--- src/rtl/mips_control_fsm.sv ---
// mips_control_fsm: control unit for the single-cycle 16-bit MIPS core.
// Decodes op_code/func into datapath strobes and sequences multi-cycle mult
// through the ALU ready handshake, plus halt, illegal-opcode and ALU-timeout handling.
// Optional feature macro: CTRL_PERF_CNT_EN enables the 16-bit retired-instruction counter.
//
// Ports:
//   i_clock, i_reset          : single rising-edge clock, synchronous active-high reset
//   i_op_code[5:0], i_func[5:0]: instruction fields from the datapath
//   i_ready                   : ALU result valid (only looked at in ALU_WAIT)
//   o_* strobes, o_alu_op[2:0]: datapath control
//   o_illegal                 : one-cycle pulse on an undecoded instruction
//   o_halted, o_fault         : sticky HALT / FAULT status
//   o_retired[15:0]           : retired-instruction count (0 without CTRL_PERF_CNT_EN)
module mips_control_fsm #(
  parameter int ALU_TIMEOUT = 32
) (
  input  logic        i_clock,
  input  logic        i_reset,
  input  logic [5:0]  i_op_code,
  input  logic [5:0]  i_func,
  input  logic        i_ready,
  output logic        o_mem_to_reg,
  output logic        o_mem_write_en,
  output logic        o_reg_write_en,
  output logic        o_alu_reset,
  output logic        o_imm_sl,
  output logic        o_br_sl,
  output logic        o_reg_dest,
  output logic        o_jump_sl,
  output logic        o_breq_sl,
  output logic        o_jump_reg_sl,
  output logic        o_instr_stall_sl,
  output logic        o_hi_lo_sl,
  output logic [2:0]  o_alu_op,
  output logic        o_illegal,
  output logic        o_halted,
  output logic        o_fault,
  output logic [15:0] o_retired
);

  localparam logic [2:0] S_INIT      = 3'd0;
  localparam logic [2:0] S_EXEC      = 3'd1;
  localparam logic [2:0] S_ALU_START = 3'd2;
  localparam logic [2:0] S_ALU_WAIT  = 3'd3;
  localparam logic [2:0] S_ALU_DONE  = 3'd4;
  localparam logic [2:0] S_HALT      = 3'd5;
  localparam logic [2:0] S_FAULT     = 3'd6;

  localparam int CNT_W = $clog2(ALU_TIMEOUT) + 1;
  localparam logic [CNT_W-1:0] CNT_LAST = CNT_W'(ALU_TIMEOUT - 1);

  localparam logic [2:0] ALU_ADD  = 3'd0;
  localparam logic [2:0] ALU_SUB  = 3'd1;
  localparam logic [2:0] ALU_AND  = 3'd2;
  localparam logic [2:0] ALU_OR   = 3'd3;
  localparam logic [2:0] ALU_SLT  = 3'd4;
  localparam logic [2:0] ALU_SLL  = 3'd5;
  localparam logic [2:0] ALU_MULT = 3'd6;

  logic [2:0]       r_state;
  logic [2:0]       w_state;
  logic [2:0]       w_next;
  logic [CNT_W-1:0] r_alu_cnt;

  // While reset is asserted the outputs already show INIT, even on the very
  // first cycle before the state register has been cleared.
  assign w_state = i_reset ? S_INIT : r_state;

  always_comb begin
    o_mem_to_reg     = 1'b0;
    o_mem_write_en   = 1'b0;
    o_reg_write_en   = 1'b0;
    o_alu_reset      = 1'b0;
    o_imm_sl         = 1'b0;
    o_br_sl          = 1'b0;
    o_reg_dest       = 1'b0;
    o_jump_sl        = 1'b0;
    o_breq_sl        = 1'b0;
    o_jump_reg_sl    = 1'b0;
    o_instr_stall_sl = 1'b0;
    o_hi_lo_sl       = 1'b0;
    o_alu_op         = ALU_ADD;
    o_illegal        = 1'b0;
    o_halted         = 1'b0;
    o_fault          = 1'b0;
    w_next           = w_state;

    case (w_state)
      S_INIT: begin
        o_instr_stall_sl = 1'b1;
        o_alu_reset      = 1'b1;
        w_next           = S_EXEC;
      end

      S_EXEC: begin
        case (i_op_code)
          6'h00: begin
            case (i_func)
              6'h20: begin o_reg_write_en = 1'b1; o_alu_op = ALU_ADD; end
              6'h22: begin o_reg_write_en = 1'b1; o_alu_op = ALU_SUB; end
              6'h24: begin o_reg_write_en = 1'b1; o_alu_op = ALU_AND; end
              6'h25: begin o_reg_write_en = 1'b1; o_alu_op = ALU_OR;  end
              6'h2A: begin o_reg_write_en = 1'b1; o_alu_op = ALU_SLT; end
              6'h00: begin o_reg_write_en = 1'b1; o_alu_op = ALU_SLL; end
              6'h18: begin
                // mult: hold the PC here until hi/lo are written in ALU_DONE
                o_alu_op         = ALU_MULT;
                o_instr_stall_sl = 1'b1;
                w_next           = S_ALU_START;
              end
              6'h08: begin
                o_jump_sl     = 1'b1;
                o_jump_reg_sl = 1'b1;
              end
              default: o_illegal = 1'b1;
            endcase
          end
          6'h08: begin // addi
            o_imm_sl       = 1'b1;
            o_reg_dest     = 1'b1;
            o_reg_write_en = 1'b1;
          end
          6'h23: begin // lw
            o_imm_sl       = 1'b1;
            o_reg_dest     = 1'b1;
            o_mem_to_reg   = 1'b1;
            o_reg_write_en = 1'b1;
          end
          6'h2B: begin // sw
            o_imm_sl       = 1'b1;
            o_mem_write_en = 1'b1;
          end
          6'h04: begin // beq
            o_br_sl   = 1'b1;
            o_breq_sl = 1'b1;
            o_alu_op  = ALU_SUB;
          end
          6'h05: begin // bne
            o_br_sl  = 1'b1;
            o_alu_op = ALU_SUB;
          end
          6'h02: o_jump_sl = 1'b1; // j
          6'h03: begin // jal, links to r15
            o_jump_sl      = 1'b1;
            o_reg_write_en = 1'b1;
          end
          6'h3F: begin
            // halt stalls in its own cycle so the PC parks on the halt address
            o_instr_stall_sl = 1'b1;
            w_next           = S_HALT;
          end
          default: o_illegal = 1'b1; // NOP, PC advances
        endcase
      end

      S_ALU_START: begin
        o_alu_op         = ALU_MULT;
        o_alu_reset      = 1'b1;
        o_instr_stall_sl = 1'b1;
        w_next           = S_ALU_WAIT;
      end

      S_ALU_WAIT: begin
        o_alu_op         = ALU_MULT;
        o_instr_stall_sl = 1'b1;
        if (i_ready)
          w_next = S_ALU_DONE;
        else if (r_alu_cnt == CNT_LAST)
          w_next = S_FAULT;
      end

      S_ALU_DONE: begin
        o_alu_op   = ALU_MULT;
        o_hi_lo_sl = 1'b1;
        w_next     = S_EXEC;
      end

      S_HALT: begin
        o_instr_stall_sl = 1'b1;
        o_halted         = 1'b1;
      end

      S_FAULT: begin
        o_instr_stall_sl = 1'b1;
        o_fault          = 1'b1;
      end

      default: begin
        o_instr_stall_sl = 1'b1;
        w_next           = S_INIT;
      end
    endcase
  end

  always_ff @(posedge i_clock) begin
    if (i_reset)
      r_state <= S_INIT;
    else
      r_state <= w_next;
  end

  // Wait-cycle counter: cleared in ALU_START, counts non-ready ALU_WAIT
  // cycles and saturates rather than wrapping.
  always_ff @(posedge i_clock) begin
    if (i_reset)
      r_alu_cnt <= '0;
    else if (r_state == S_ALU_START)
      r_alu_cnt <= '0;
    else if (r_state == S_ALU_WAIT && !i_ready && r_alu_cnt != '1)
      r_alu_cnt <= r_alu_cnt + 1'b1;
  end

`ifdef CTRL_PERF_CNT_EN
  logic [15:0] r_retired;
  logic        w_retire;

  // An instruction retires whenever the PC advances out of EXEC (illegal
  // NOPs included) or a mult completes in ALU_DONE.
  assign w_retire = (r_state == S_EXEC && !o_instr_stall_sl) || (r_state == S_ALU_DONE);

  always_ff @(posedge i_clock) begin
    if (i_reset)
      r_retired <= '0;
    else if (w_retire)
      r_retired <= r_retired + 16'd1;
  end

  assign o_retired = i_reset ? 16'd0 : r_retired;
`else
  assign o_retired = 16'd0;
`endif

endmodule

--- config.mk ---
export PLATFORM = ihp-sg13g2
export DESIGN_NAME = mips_control_fsm
export DESIGN_NICKNAME = d
export VERILOG_FILES = /design/src/rtl/mips_control_fsm.sv
export SDC_FILE = /design/constraint.sdc
export NUM_CORES = 1
export LEC_CHECK = 0
export BUFFER_PORTS_ARGS = -buffer_cell sg13g2_buf_4
export CORE_AREA = 20 20 83 86
export CTS_BUF_LIST = sg13g2_buf_8
export DETAILED_ROUTE_END_ITERATION = 8
export DIE_AREA = 0 0 103 106
export GPL_TIMING_DRIVEN = 0
export PLACE_DENSITY = 0.79
export SYNTH_ARGS = -nofsm -noshare
export SYNTH_HDL_FRONTEND = slang
export SYNTH_SLANG_ARGS = --single-unit
--- constraint.sdc ---
create_clock -name i_clock -period 1.2 [get_ports i_clock]
set_input_delay 0.24 -clock i_clock [delete_from_list [all_inputs] [get_ports i_clock]]
set_output_delay 0.24 -clock i_clock [all_outputs]
set_load 0.01 [all_outputs]
==> flow_summary.ini, run 1 <==
[placed_design]
place.gp.congestion = 0.570
place_ws_ns = -0.219
post-place-cells = 208
placed_area_sq_um = 2370
dp_hpwl_um = 3720
port_buffers = 29

[yosys]
synth_cell_types = 34
ys_seq_area_share_pct = 25.0
synthTopCellsByArea = dfrbpq_1 25%, nor2_1 7.0%, a21oi_1 6.7%
synth_most_common_cell = nor2_1
synthMuxAreaShare_pct = 0
ys_warn_count = 1
yosys.area_share.simple_pct = 47.3
syn_inst = 153
yosysTopAreaCell = dfrbpq_1
synth_seq_cells = 9
synth_top_area_share_pct = 25.0
synth_compound_gate_area_share_pct = 14.1
synthTopCellsByCount = 17 x nor2_1, 16 x buf_1, 13 x a21oi_1
synthesis.area_sq_um = 1760
synth_comb_area_leader = simple AND/OR/NAND/NOR gates
syn_area_per_cell_sq_um = 11.5
synth-xor-area-share_pct = 2.47
synth-main-ff-cell = dfrbpq_1

[cells_and_area]
nets = 248
final.fill_count = 169
post-route-util_pct = 74.3
fin_area_sq_um = 2800
layoutNonFillerInstCount = 232
syn2layout_area_growth_pct = 59.0
antenna_cells = 0
layout-drive-gt1-share_pct = 28.4

[cts]
htree_num_levels = 1
clk_latency_ns = 0.12
cts_root_buf = buf_8
cts_buffer_depth = 2
cts_sinks = 9
cts_tree = done
cts-buffers-inserted = 3
clk_pin_slew_worst_paths_ns = 0.02

[detailed_routing]
metal3WireLength_um = 2300
drtIter0Drc = 96
routed.top_layer = Metal4
wire_per_inst_um = 22.2
num_vias = 1263
viasPerCell = 5.44
drt_pre_antenna_iters = 4
routed-wl-metal4_um = 202
routed_wl_um = 5140
antenna_left = 0
metal2_length_um = 2640
drc = 0

[grt]
grt-ovfl-total = 0
antenna_found_initial = 0
grt_pass1_vias = 1212
grt_pass1_wl_um = 7670
track_usage_pct = 6.30
grt_max_degree = 9

[sta]
fin_worst_skew_ns = 0.00127
holdWs_ns = 0.263
slew_violations = 0
drv_fanout = 0
final-hold-violation-count = 0
tightest_slew_ns = 0.309
rsz0062_at_grt = yes
finalCritPeriodShare_pct = 117
worst_slack_ns = -0.201
fmax_mhz = 714
relSlewSlack_pct = 87.7
final.min_clock_period_ns = 1.40
setup_viol_count_final = 12
tns_ns = -1.39

[floorplan]
die_height_um = 106
initial_core_util_pct = 46.7
io_pins = 49
taps = 0
core_area_sq_um = 3770
rows = 16
dieArea_sq_um = 10900
dieWidth_um = 103

[worst_setup_path]
critPathMaxFanout = 8
endpoint_kind = output pin
crit_arrival_ns = 1.16
worstPathRequired_ns = 0.96
criticalPathCategory = primary input to output pin
cp-start-kind = primary input

[pwr]
p_leak_nw = 82.3
ir_drop_mv = 1.94
finalPower_mw = 0.898
p_per_area_nw_per_um2 = 320

[worst_hold_path]
hold_path_class = primary input to flop

[outcome]
violations = negative setup slack
status = complete, but fails checks

[flow_run]
maxCapViolCount = 0
final timing paths:
check	slack [ns]	from	end	cells past startpoint
setup reg to reg	0.10	r_state[0]$_SDFF_PP0_	r_alu_cnt[2]$_SDFFE_PP0P_	6
hold / removal	0.26	i_reset	r_state[2]$_SDFF_PP0_	2
setup / recovery	-0.20	i_op_code[5]	o_alu_op[0]	7
hold reg to reg	0.33	r_alu_cnt[4]$_SDFFE_PP0P_	r_alu_cnt[4]$_SDFFE_PP0P_	2
repair_timing:
item / CTS / global route
endpoints found under the setup margin: 14 / 17
hold endpoints to repair: 0 / 0
setup buffers: 12 / 8
pin swaps: 7 / 2
hold buffers: 0 / 0
resized for setup: 17 / 15
layout make-up:
type	instances	area [sq um]	share of cell area, %
Multi-Input combinational cell	117	1240	44.2
Timing Repair Buffer	52	679	24.2
Sequential cell	9	446	15.9
Tie cell	25	181	6.47
Buffer	19	149	5.31
Clock buffer	3	70.8	2.52
Inverter	6	32.7	1.17
Clock inverter	1	5.44	0.194
logic make-up after synthesis:
group | after synthesis
compound gates | 26
simple gates | 88
buf+inv | 25
flops | 9
other cells | 2
xor+xnor | 3
cells in the final DEF, fill, tap and decap left out, types with 3 or more instances in the layout:
cell	instances
buf_4	29
a21oi_2	4
dfrbpq_1	6
nand4_1	3
nor2_2	4
buf_1	34
nand3_1	11
buf_8	4
tiehi	9
nor4_2	5
buf_2	5
nand2_1	5
nor3_2	4
inv_1	7
and2_1	4
nor2b_1	5
tielo	16
dfrbpq_2	3
o21ai_1	9
nor2_1	13
a21oi_1	9
or2_1	9
nor3_1	6
nand2b_1	5
critical path, cell delays in order:
cell and delay [ns]:
buf_4 0.08, or2_1 0.12, nor4_2 0.21, nand2b_2 0.16, nor4_2 0.14, or2_1 0.12, buf_8 0.08
per-layer routing:
layer	vias to the layer above	global-route usage [%]
Metal1	661	-
Metal2	558	16.1
Metal3	44	9.87
Metal4	0	0.184
Metal5	-	0
power breakdown:
part           switching, mW  internal [mW]
Clock                 0.0863          0.186
Combinational          0.110         0.0986
Sequential           0.00224          0.414
sequential cells by signal, summed over array words and instances (netlist names):
signal / count
r_alu_cnt: 6
r_state: 3
(Power assumes the default switching activity.)
==> run 2: changes to the inputs <==
--- a/config.mk
+++ b/config.mk
@@ -12,6 +12,8 @@
 export DIE_AREA = 0 0 103 106
 export GPL_TIMING_DRIVEN = 0
 export PLACE_DENSITY = 0.79
+export SKIP_LAST_GASP = 1
+export SLEW_MARGIN = 20
 export SYNTH_ARGS = -nofsm -noshare
 export SYNTH_HDL_FRONTEND = slang
 export SYNTH_SLANG_ARGS = --single-unit
==> run 2 against run 1 <==
Against the previous run: the flow still finishes with violations (negative setup slack); sequential share of layout area rose by 0.072 points; via count rose by 0.32%; hold slack about the same; design area fell by 0.45%; clock power barely moved; fmax rose by 0.30%; register-to-register slack hardly changed; count of clock-buffer cells in the layout unchanged; first-iteration DRC count fell by 25%; global-route usage stayed put; worst setup slack improved by 0.0042 ns; critical path type unchanged; critical endpoint unchanged.
==> flow_summary.ini, run 2 (same netlist as run 1, synthesis figures left out) <==
[detailed_routing]
drtIter0Drc = 72
wire_per_inst_um = 21.8
routed_wl_um = 5050
antenna_left = 0
drt_pre_antenna_iters = 4
num_vias = 1267
viasPerCell = 5.46
drc = 0

[cells_and_area]
reg_top3 = r_alu_cnt x6, r_state x3
final_common_cell = buf_1
antenna_cells = 0
layoutNonFillerInstCount = 232
syn2layout_area_growth_pct = 58.2
regMostFlops = r_alu_cnt
largest_reg_flops = 6
final_cell_mix = 34 x buf_1, 29 x buf_4, 16 x tielo, 15 x nor2_1, 11 x nand3_1
layout-drive-gt1-share_pct = 27.2
post-route-util_pct = 73.9
nets = 248

[pwr]
p_switching_mw = 0.196
finalPower_mw = 0.895
ir_drop_mv = 1.93
p_leak_nw = 83.7
seqPwrFrac_pct = 46.6
comb_power_share_pct = 23.0
p_int_mw = 0.698
p_per_area_nw_per_um2 = 321
switching_share_pct = 21.9
clkPwrFrac_pct = 30.5

[grt]
grt_pass1_wl_um = 7670
grt_max_degree = 9
grt_pass1_vias = 1212
grt-ovfl-total = 0
track_usage_pct = 6.30
antenna_found_initial = 0

[sta]
setup_viol_count_final = 11
fmax_mhz = 716
slew_violations = 0
final.min_clock_period_ns = 1.40
fin_worst_skew_ns = 0.00124
finalCritPeriodShare_pct = 116
worst_slack_ns = -0.197
tightest_slew_ns = 0.309
holdWs_ns = 0.263
rsz0062_at_grt = yes
drv_fanout = 0
relSlewSlack_pct = 87.7
final-hold-violation-count = 0

[worst_setup_path]
endpoint_kind = output pin
rr_worst_depth = 6
slowest_stage = nor4_2
worstPathRequired_ns = 0.96
cp_slowest_stage_delay_ns = 0.21
startpoint = i_op_code[5]
crit_chain = buf_4, or2_1, nor4_2, nand2b_2, nor4_2, or2_1, buf_8
r2r_start = r_state[0]$_SDFF_PP0_
criticalPathCategory = primary input to output pin
cp.depth = 7
crit_arrival_ns = 1.16
cp_num_buf_inv = 2
critPathMaxFanout = 8
critPathTopFamily = simple AND/OR/NAND/NOR gates
cp-start-kind = primary input

[outcome]
violations = negative setup slack
status = complete, but fails checks

[floorplan]
rows = 16
core_area_sq_um = 3770
die_height_um = 106
taps = 0
dieArea_sq_um = 10900
dieWidth_um = 103
io_pins = 49
initial_core_util_pct = 46.7

[cts]
cts_sinks = 9
ctsHoldBuffers = 0
cts_root_buf = buf_8
cts-buffers-inserted = 3
htree_num_levels = 1
cts_tree = done
clk_pin_slew_worst_paths_ns = 0.02
cts_buffer_depth = 2
clk_latency_ns = 0.12

[placed_design]
post-place-cells = 208
dp_hpwl_um = 3720
place.gp.congestion = 0.570
place_ws_ns = -0.219
port_buffers = 29

[worst_hold_path]
hp-start = i_reset
hold_path_class = primary input to flop
whs_path_depth = 2

[flow_run]
maxCapViolCount = 0
run 2: cell count changes in the layout (fill, tap and decap cells not counted):
cell / delta
a21oi_1: +1
a21oi_2: -1
nor2_1: +2
nor2_2: -2
run 2: routing by layer:
metal	wire (um)	part of all wire [%]	track usage, %	vias to the layer above
Metal1	-	-	-	659
Metal2	2530	50	16.1	561
Metal3	2300	45	9.87	47
Metal5	0	0	0	-
Metal4	231	4.6	0.184	0
run 2: path summary, 6_finish.rpt:
path                               end  slack [ns]
max                        o_alu_op[0]       -0.20
min              r_state[2]$_SDFF_PP0_        0.26
max reg2reg  r_alu_cnt[2]$_SDFFE_PP0P_        0.10
min reg2reg  r_alu_cnt[5]$_SDFFE_PP0P_        0.33
run 2: what timing repair did:
action / in CTS / in global routing
setup endpoints to repair: 14 / 17
resized for setup: 17 / 12
pin swaps: 7 / 2
setup buffers: 12 / 8
run 2: power by group through the flow:
| stage | logic, mW | clock network, mW | registers (mW) |
|---|---|---|---|
| 2_1_floorplan | 0.0899 | 0 | 0.420 |
| 3_3_place_gp | 0.146 | 0 | 0.422 |
| 3_5_place_dp | 0.152 | 0 | 0.422 |
| 4_1_cts | 0.180 | 0.274 | 0.416 |
| 5_1_grt | 0.224 | 0.283 | 0.417 |
| 6_report | 0.205 | 0.273 | 0.416 |
run 2: cell type report:
cell class              instances  area, sq um
inverters                       6         32.7
plain buffers                  19          149
clock inverters                 1         5.44
fillers                       166          983
multi-input cells             117         1230
clock buffers                   3         70.8
flip-flops and latches          9          446
tie cells                      25          181
repair buffers                 52          679
run 2: through the flow:
stage / cell area (sq um) / setup TNS, ns
after floorplan: 1930 / 0
after global placement: 2350 / -1.00
after detailed placement: 2370 / -1.52
after CTS: 2650 / -0.996
after global routing: 2790 / -2.19
final: 2790 / -1.32
==> run 3: changes to the inputs <==
--- a/config.mk
+++ b/config.mk
@@ -13,7 +13,7 @@
 export GPL_TIMING_DRIVEN = 0
 export PLACE_DENSITY = 0.79
 export SKIP_LAST_GASP = 1
-export SLEW_MARGIN = 20
+export SLEW_MARGIN = 25
 export SYNTH_ARGS = -nofsm -noshare
 export SYNTH_HDL_FRONTEND = slang
 export SYNTH_SLANG_ARGS = --single-unit
==> constraint.sdc (replaced) <==
create_clock -name i_clock -period 1.7 [get_ports i_clock]
set_input_delay 0.34 -clock i_clock [delete_from_list [all_inputs] [get_ports i_clock]]
set_output_delay 0.34 -clock i_clock [all_outputs]
set_load 0.01 [all_outputs]
==> run 3 against run 2 <==
Against the previous run: the run now ends clean; routed wire length shrank 13%; clock skew hardly changed; global-route usage fell by 0.63 points; sequential power shrank 29%; sequential share of layout area up 1.7 points; non-clock buffer count shrank 15; combinational power is 45% lower; hold slack improved by 0.064 ns; cell count shrank 6.5%; largest power group unchanged; first-iteration DRC count is 28% lower; design area is 11% lower; critical path type unchanged.
==> flow_summary.ini, run 3 (same netlist as run 1, synthesis figures left out) <==
[outcome]
status = finished clean

[cts]
cts_sinks = 9
htree_num_levels = 1
ctsHoldBuffers = 0
cts_buffer_depth = 2
cts_tree = done
clk_latency_ns = 0.12
cts_root_buf = buf_8
clk_pin_slew_worst_paths_ns = 0.02
cts-buffers-inserted = 3

[detailed_routing]
drc = 0
drt_pre_antenna_iters = 4
wire_per_inst_um = 20.2
num_vias = 1187
antenna_left = 0
viasPerCell = 5.47
routed_wl_um = 4390
drtIter0Drc = 52

[worst_setup_path]
endpoint = o_alu_op[0]
crit_arrival_ns = 1.28
r2r_end = r_alu_cnt[4]$_SDFFE_PP0P_
cp-start-kind = primary input
endpoint_kind = output pin
rr_worst_depth = 5
criticalPathCategory = primary input to output pin
r2r_start = r_state[2]$_SDFF_PP0_
critPathMaxFanout = 8
startpoint = i_op_code[1]
worstPathRequired_ns = 1.36
r2r_setup_slack_ns = 0.55

[grt]
grt_pass1_wl_um = 6910
grt-ovfl-total = 0
grt_pass1_vias = 1141
track_usage_pct = 5.67
grt_max_degree = 9
antenna_found_initial = 0

[sta]
final.min_clock_period_ns = 1.62
tightest_slew_ns = 0.316
fmax_mhz = 616
holdWs_ns = 0.328
tns_ns = 0
final-hold-violation-count = 0
rsz0062_at_grt = no
worst_slack_ns = 0.0773
slew_violations = 0
drv_fanout = 0
relSlewSlack_pct = 87.4
finalCritPeriodShare_pct = 95.5
fin_worst_skew_ns = 0.00151
setup_viol_count_final = 0

[floorplan]
dieArea_sq_um = 10900
rows = 16
core_area_sq_um = 3770
initial_core_util_pct = 46.7
io_pins = 49
taps = 0
die_height_um = 106
dieWidth_um = 103

[pwr]
ir_drop_mv = 1.22
p_leak_nw = 93.9
p_per_area_nw_per_um2 = 241

[cells_and_area]
antenna_cells = 0
regMostFlops = r_alu_cnt
nets = 233
multi_input_area_sq_um = 1130
reg_top3 = r_alu_cnt x6, r_state x3
syn2layout_area_growth_pct = 40.9
final_common_cell = buf_4
layoutNonFillerInstCount = 217
final.fill_count = 200
layout-drive-gt1-share_pct = 18.4
final-seq-area_sq_um = 441
largest_reg_flops = 6
final_cell_mix = 30 x buf_4, 24 x buf_1, 17 x nor2_1, 16 x tielo, 13 x a21oi_1

[flow_run]
maxCapViolCount = 0

[placed_design]
post-place-cells = 208
dp_hpwl_um = 3720
port_buffers = 29
place_ws_ns = 0.0811
place.gp.congestion = 0.570

[worst_hold_path]
hold_path_class = flop to flop
-- run 3: changes by cell type in the layout (fill, tap and decap cells not counted), sizes merged --
cell / delta
buf: -15
-- run 3: final cells by class --
cell class / count / share of cell area, %
flip-flops and latches: 9 / 17.7
repair buffers: 37 / 19.3
plain buffers: 19 / 5.99
tie cells: 25 / 7.30
multi-input cells: 117 / 45.3
clock buffers: 3 / 2.85
inverters: 6 / 1.31
clock inverters: 1 / 0.219
-- run 3: metrics by stage --
| stage | instance area (sq um) | utilization [%] | total power [mW] |
|---|---|---|---|
| floorplan | 1930 | - | 0.360 |
| global placement | 2350 | 62.3 | 0.401 |
| detailed placement | 2370 | 62.9 | 0.405 |
| CTS | 2450 | 64.9 | 0.597 |
| global route | 2490 | 65.9 | 0.622 |
| finish | 2490 | 65.9 | 0.600 |
-- run 3: timing repair --
action                                  in CTS  in global routing
setup buffers                                0                  5
endpoints found under the setup margin       0                  1
gates resized for setup                      0                  0
-- run 3: power breakdown --
| part | internal (mW) | switching [mW] |
|---|---|---|
| Combinational | 0.0514 | 0.0615 |
| Sequential | 0.291 | 0.00483 |
| Clock | 0.132 | 0.0594 |
-- run 3: worst min path at each step --
stage / from / end / slack (ns) / depth (start not counted)
2_1_floorplan: r_alu_cnt[4]$_SDFFE_PP0P_ / r_alu_cnt[4]$_SDFFE_PP0P_ / 0.29 / 2
3_3_place_gp: r_alu_cnt[4]$_SDFFE_PP0P_ / r_alu_cnt[4]$_SDFFE_PP0P_ / 0.31 / 2
3_5_place_dp: r_alu_cnt[5]$_SDFFE_PP0P_ / r_alu_cnt[5]$_SDFFE_PP0P_ / 0.32 / 2
5_1_grt: r_alu_cnt[5]$_SDFFE_PP0P_ / r_alu_cnt[5]$_SDFFE_PP0P_ / 0.34 / 2
6_report: r_alu_cnt[4]$_SDFFE_PP0P_ / r_alu_cnt[4]$_SDFFE_PP0P_ / 0.33 / 2
4_1_cts: r_alu_cnt[4]$_SDFFE_PP0P_ / r_alu_cnt[4]$_SDFFE_PP0P_ / 0.33 / 2
-- run 3: layer usage --
metal	vias to the layer above	wire length [um]	global-route usage (%)
Metal3	31	2200	9.45
Metal2	528	2100	13.9
Metal4	0	96	0
Metal5	-	0	0
Metal1	628	-	-
-- run 3: critical path: stages --
cell	delay, ns
buf_2	0.06
buf_1	0.14
nor4_2	0.25
nand2b_2	0.13
nor4_1	0.16
or2_1	0.11
buf_4	0.09
